$ cat src/rtl/conv_pkg.sv
// Shared sizes, FSM encoding and kernel indexing for the 3x3 line-buffer reader.
package conv_pkg;
  localparam int IMG_WIDTH    = 7;
  localparam int KERNEL_SIZE  = 3;
  localparam int KERNEL_TAPS  = KERNEL_SIZE * KERNEL_SIZE;
  localparam int PIX_WIDTH    = 8;
  localparam int W_WIDTH      = 8;
  localparam int ACC_WIDTH    = 20;
  localparam int ADDR_WIDTH   = 6;
  localparam int PROD_WIDTH   = PIX_WIDTH + 1 + W_WIDTH;
  localparam int DRAIN_CYCLES = 3;

  typedef logic [1:0] state_t;
  localparam logic [1:0] ST_IDLE  = 2'd0;
  localparam logic [1:0] ST_RUN   = 2'd1;
  localparam logic [1:0] ST_DRAIN = 2'd2;

  // Flat tap index shared by the window and kernel vectors: row-major, column 0 oldest.
  function automatic int kidx(input int r, input int c);
    return r * KERNEL_SIZE + c;
  endfunction
endpackage

$ cat src/rtl/conv_mac9.sv
// Combinational 3x3 signed multiply-accumulate: unsigned pixels against signed weights.
module conv_mac9
  import conv_pkg::*;
(
  input  logic [KERNEL_TAPS*PIX_WIDTH-1:0] pix,
  input  logic [KERNEL_TAPS*W_WIDTH-1:0]   kern,
  output logic signed [ACC_WIDTH-1:0]      sum
);
  logic signed [PROD_WIDTH-1:0] prod [KERNEL_TAPS];
  logic signed [ACC_WIDTH-1:0]  ext  [KERNEL_TAPS];

  always_comb begin
    for (int i = 0; i < KERNEL_TAPS; i++) begin
      prod[i] = $signed({1'b0, pix[i*PIX_WIDTH +: PIX_WIDTH]}) *
                $signed(kern[i*W_WIDTH +: W_WIDTH]);
      ext[i]  = {{(ACC_WIDTH-PROD_WIDTH){prod[i][PROD_WIDTH-1]}}, prod[i]};
    end
  end

  // Worst case magnitude 293760 fits 20 bits signed, so no saturation stage.
  assign sum = ((ext[0] + ext[1]) + (ext[2] + ext[3])) +
               ((ext[4] + ext[5]) + (ext[6] + ext[7])) + ext[8];
endmodule

$ cat src/rtl/conv3x3_reader.sv
// Sweeps a three-row line buffer column by column and emits one 3x3 MAC result per window.
// state | meaning
// IDLE  | waiting for i_start; read addresses parked at 0
// RUN   | issuing one column (three row addresses) per cycle
// DRAIN | fixed 3 cycles letting the read and MAC pipeline empty
module conv3x3_reader
  import conv_pkg::*;
(
  input  logic                            i_clk,
  input  logic                            i_rst_n,
  input  logic                            i_start,
  input  logic [KERNEL_TAPS*W_WIDTH-1:0]  i_kernel,
  output logic [3*ADDR_WIDTH-1:0]         o_r_addrs,
  input  logic [3*PIX_WIDTH-1:0]          i_r_data,
  output logic                            o_busy,
  output logic                            o_valid,
  output logic [ACC_WIDTH-1:0]            o_result,
  output logic                            o_done
);
  localparam int COL_W = $clog2(IMG_WIDTH);
  localparam logic [COL_W-1:0] COL_LAST   = COL_W'(IMG_WIDTH - 1);
  localparam logic [COL_W-1:0] COL_FIRST  = COL_W'(KERNEL_SIZE - 1);
  localparam logic [1:0]       DRAIN_LAST = 2'(DRAIN_CYCLES - 1);

  state_t                           state;
  logic [COL_W-1:0]                 col;
  logic [1:0]                       drain_cnt;
  logic [KERNEL_TAPS*W_WIDTH-1:0]   kern;
  logic                             rd_vld;
  logic [COL_W-1:0]                 rd_col;
  logic [KERNEL_TAPS*PIX_WIDTH-1:0] win;
  logic                             win_full;
  logic                             win_last;
  logic signed [ACC_WIDTH-1:0]      mac_sum;

  always_ff @(posedge i_clk or negedge i_rst_n) begin
    if (!i_rst_n) begin
      state     <= ST_IDLE;
      col       <= '0;
      drain_cnt <= '0;
      kern      <= '0;
    end else begin
      case (state)
        ST_IDLE: if (i_start) begin
          kern  <= i_kernel;
          col   <= '0;
          state <= ST_RUN;
        end
        ST_RUN: begin
          col <= col + 1'b1;
          if (col == COL_LAST) begin
            drain_cnt <= '0;
            state     <= ST_DRAIN;
          end
        end
        ST_DRAIN: begin
          drain_cnt <= drain_cnt + 1'b1;
          if (drain_cnt == DRAIN_LAST) state <= ST_IDLE;
        end
        default: state <= ST_IDLE;
      endcase
    end
  end

  always_comb begin
    o_r_addrs = '0;
    if (state == ST_RUN)
      for (int p = 0; p < 3; p++)
        o_r_addrs[p*ADDR_WIDTH +: ADDR_WIDTH] = ADDR_WIDTH'(p * IMG_WIDTH) + ADDR_WIDTH'(col);
  end

  assign o_busy = (state != ST_IDLE);

  // Read data lags its address by one cycle, so the issue flag and column ride along with it.
  always_ff @(posedge i_clk or negedge i_rst_n) begin
    if (!i_rst_n) begin
      rd_vld   <= 1'b0;
      rd_col   <= '0;
      win      <= '0;
      win_full <= 1'b0;
      win_last <= 1'b0;
    end else begin
      rd_vld   <= (state == ST_RUN);
      rd_col   <= col;
      win_full <= rd_vld && (rd_col >= COL_FIRST);
      win_last <= rd_vld && (rd_col == COL_LAST);
      if (rd_vld) begin
        for (int r = 0; r < KERNEL_SIZE; r++) begin
          win[kidx(r, 0)*PIX_WIDTH +: PIX_WIDTH] <= win[kidx(r, 1)*PIX_WIDTH +: PIX_WIDTH];
          win[kidx(r, 1)*PIX_WIDTH +: PIX_WIDTH] <= win[kidx(r, 2)*PIX_WIDTH +: PIX_WIDTH];
          win[kidx(r, 2)*PIX_WIDTH +: PIX_WIDTH] <= i_r_data[r*PIX_WIDTH +: PIX_WIDTH];
        end
      end
    end
  end

  conv_mac9 u_mac (
    .pix  (win),
    .kern (kern),
    .sum  (mac_sum)
  );

  always_ff @(posedge i_clk or negedge i_rst_n) begin
    if (!i_rst_n) begin
      o_valid  <= 1'b0;
      o_done   <= 1'b0;
      o_result <= '0;
    end else begin
      o_valid <= win_full;
      o_done  <= win_last;
      if (win_full) o_result <= mac_sum;
    end
  end
endmodule
$ cat config.mk
export PLATFORM = ihp-sg13g2
export DESIGN_NAME = conv3x3_reader
export DESIGN_NICKNAME = d
export VERILOG_FILES = /design/src/rtl/conv_pkg.sv /design/src/rtl/conv_mac9.sv /design/src/rtl/conv3x3_reader.sv
export SDC_FILE = /design/constraint.sdc
export NUM_CORES = 2
export LEC_CHECK = 0
export BUFFER_PORTS_ARGS = -buffer_cell sg13g2_buf_4
export CORE_MARGIN = 20
export CORE_UTILIZATION = 51
export DETAILED_ROUTE_END_ITERATION = 12
export PLACE_DENSITY = 0.7
export SYNTH_ARGS = -nofsm -noshare
export SYNTH_HDL_FRONTEND = slang
export SYNTH_HIERARCHICAL = 1
export SYNTH_SLANG_ARGS = --single-unit
$ cat constraint.sdc
create_clock -name i_clk -period 4.7 [get_ports i_clk]
set_input_delay 0.94 -clock i_clk [delete_from_list [all_inputs] [get_ports i_clk]]
set_output_delay 0.94 -clock i_clk [all_outputs]
set_load 0.02 [all_outputs]
==> metrics.csv <==
metric;value;unit
setup.worst_path.start;kern[48];
synth_area_leaders;xnor2_1 19%, dfrbpq_1 13%, nand2_1 9.2%;
drv_fanout;1;
path_class;flip-flop to flip-flop;
crit_top_cell;buf_1;
synth.top_cell.area_share;18.7;%
netlist_instances;5534;
wl_metal3;76300;µm
fin_skew;0.0135;ns
reg2reg_depth;38;
die_x;398;µm
grt-busiest-layer;Metal2;
area_growth;19.3;%
clockBufferDepth;3;
io_buffers;133;
synth_compound_area_share;17.4;%
required;4.90;ns
post-route-util;62.0;%
synth_comb_area_leader;simple AND/OR/NAND/NOR gates;
tap-cell-count;0;
clk_latency;0.32;ns
tightest_slew;0.484;ns
wirelength;171000;µm
slew_violations;0;
drt_iter0_drc;2793;
synth_top_area_cell;xnor2_1;
grt_pass1_wl;257000;µm
ys_seq_elements;179;
hp-class;flip-flop to flip-flop;
clockRootBuffer;buf_16;
die_y;398;µm
firstDrtPassIters;5;
violations;fanout limit, setup timing;
endpoint_kind;flip-flop;
rr_endpoint;o_result[16];
metal2_length;81300;µm
cts-htree-levels;5;
rrSetupSlack;-0.37;ns
grt_pass1_vias;38300;
ant_nets;0;
rows;93;
use_metal3;22.3;%
syn-cell-area;65300;µm²
synth.avg_cell_area;11.8;µm²
grtUsagemetal2;32.5;%
worstSetupStartpointType;flip-flop;
use_metal4;0.773;%
setup_ws;-0.367;ns
drc;0;
overflow;0;
gp_congestion;0.527;
crit_path_max_fanout;7;
synth-xor-area-share;25.7;%
cts_tree;done;
yosys.cell_types.count;37;
fillerInstances;7021;
max_freq;197;MHz
n_antenna_cell;0;
hold_depth;0;
finalCriticalPeriod;5.07;ns
maxCapViolations;0;
slew_headroom;80.7;%
clock-sinks;179;
start_util;51.9;%
layout_commonest_cell;buf_1;
grt_max_degree;17;
muxShareOfSynthArea;5.14;%
status;complete, but fails checks;
yosysSeqAreaShare;13.4;%
finalHoldViolations;0;
crit_path_end;o_result[16];
vias;41600;
drive_gt1_share;8.92;%
coreArea;126000;µm²
clkSlewWorstSetupHoldPaths;0.02;ns
period_share;108;%
numCtsBuffers;49;
dr_wl_metal4;13500;µm
ioPinCount;140;
synthSimpleGateAreaFrac;28.0;%
dieArea;158000;µm²
ys.warnings.count;4;
critPathSlowestCell;xor2_1;
critical-path-max-stage-delay;0.23;ns
grt_setup_unrepaired;yes;
dp_hpwl;143000;µm
grt_usage;13.6;%
setup_viol;6;
final_nets;6982;
via_per_inst;6.04;
mostFrequentLayoutCells;1374 x buf_1, 842 x xnor2_1, 821 x nand2_1;
wl_per_cell;24.8;µm
grt_antenna_before_repair;0;
arrival;5.27;ns
reg2reg_from;kern[48];
==> cell type report <==
| type | count | area (µm²) | area share (%) |
|---|---|---|---|
| clock buffers | 49 | 2220 | 2.85 |
| clock inverters | 13 | 70.8 | 0.0908 |
| repair buffers | 1817 | 15700 | 20.2 |
| flip-flops and latches | 179 | 8850 | 11.4 |
| tie cells | 6 | 43.5 | 0.0559 |
| inverters | 173 | 943 | 1.21 |
| multi-input cells | 4657 | 50000 | 64.2 |
==> stage by stage <==
| stage | hold WS (ns) | setup TNS, ns | area, µm² | setup WS, ns | cells |
|---|---|---|---|---|---|
| 2_1_floorplan | 0.184 | 0 | 65300 | 0.180 | 5539 |
| 3_3_place_gp | 0.186 | -0.721 | 73000 | -0.229 | 6595 |
| 3_5_place_dp | 0.186 | -1.29 | 73000 | -0.349 | 6595 |
| 4_1_cts | 0.193 | -0.476 | 77200 | -0.113 | 6834 |
| 5_1_grt | 0.196 | -4.41 | 77900 | -0.741 | 6894 |
| 6_report | 0.193 | -1.68 | 77900 | -0.367 | 6894 |
==> worst min path at each step <==
| stage | slack [ns] | endpoint | from |
|---|---|---|---|
| 5_1_grt | 0.20 | o_done | win_last |
| 4_1_cts | 0.19 | o_done | win_last |
| 2_1_floorplan | 0.18 | o_done | win_last |
| 3_3_place_gp | 0.19 | o_done | win_last |
| 3_5_place_dp | 0.19 | o_done | win_last |
| 6_report | 0.19 | o_done | win_last |
==> kinds of logic (layout without fill, tap and decap cells) <==
kind of cell,count (synthesis),count (layout)
AOI/OAI and AO/OA,1146,1146
xor gates and xnor gates,1155,1155
buffers and inverters,697,2052
DFF,179,179
muxes,185,185
other,1,6
and+or+nand+nor,2171,2171
==> sequential cells by signal, indices dropped and copies added (netlist names) <==
name and count:
kern 72, o_valid 1, o_done 1, col 3, rd_col 3, o_result 20
win_last 1, rd_vld 1, drain_cnt 2, win_full 1, win 72, state 2
==> Yosys cell counts <==
cell type  instances
nand3_1          107
a21oi_1          336
nor3_1            67
and2_1           129
nor3_2             1
or3_2              1
a21o_1           142
buf_1            253
nor4_2             2
inv_1            173
and3_1            27
a21oi_2            7
dfrbpq_1         179
buf_2            122
buf_4             90
nand2b_1         170
a221oi_1          37
or3_1             23
nand2_2           10
mux2_1           185
nor2_1           372
or4_1              8
o21ai_1          494
nor4_1            14
and4_1            18
nor2b_1          115
nand2_1          832
buf_16             7
buf_8             52
a22oi_1          130
nand3b_1          48
tielo              1
xor2_1           313
or2_1            130
xnor2_1          842
nor2_2             4
nand4_1           93
==> routing by layer <==
metal / up-vias / share of wire (%)
Metal4: 32 / 7.9
Metal3: 1852 / 45
Metal2: 18700 / 47
Metal5: - / 0.17
Metal1: 21000 / -
==> critical path, delay by kind of cell, from the launching register on <==
family | cells | cell delay (ns)
flip-flops | 1 | 0.22
buffers and inverters | 10 | 0.97
AND/OR/NAND/NOR | 6 | 0.66
XOR/XNOR | 12 | 2.01
multiplexers | 1 | 0.11
AO/OA/AOI/OAI | 9 | 0.96
==> what timing repair did <==
| action | CTS | global route |
|---|---|---|
| hold buffers | 0 | 0 |
| gates resized for setup | 125 | 52 |
| pin swaps | 206 | 141 |
| setup buffers | 177 | 75 |
| setup endpoints to repair | 5 | 10 |
Power is not shown: default switching activity piles up to over one toggle a cycle in this logic, so the estimate is an artifact.
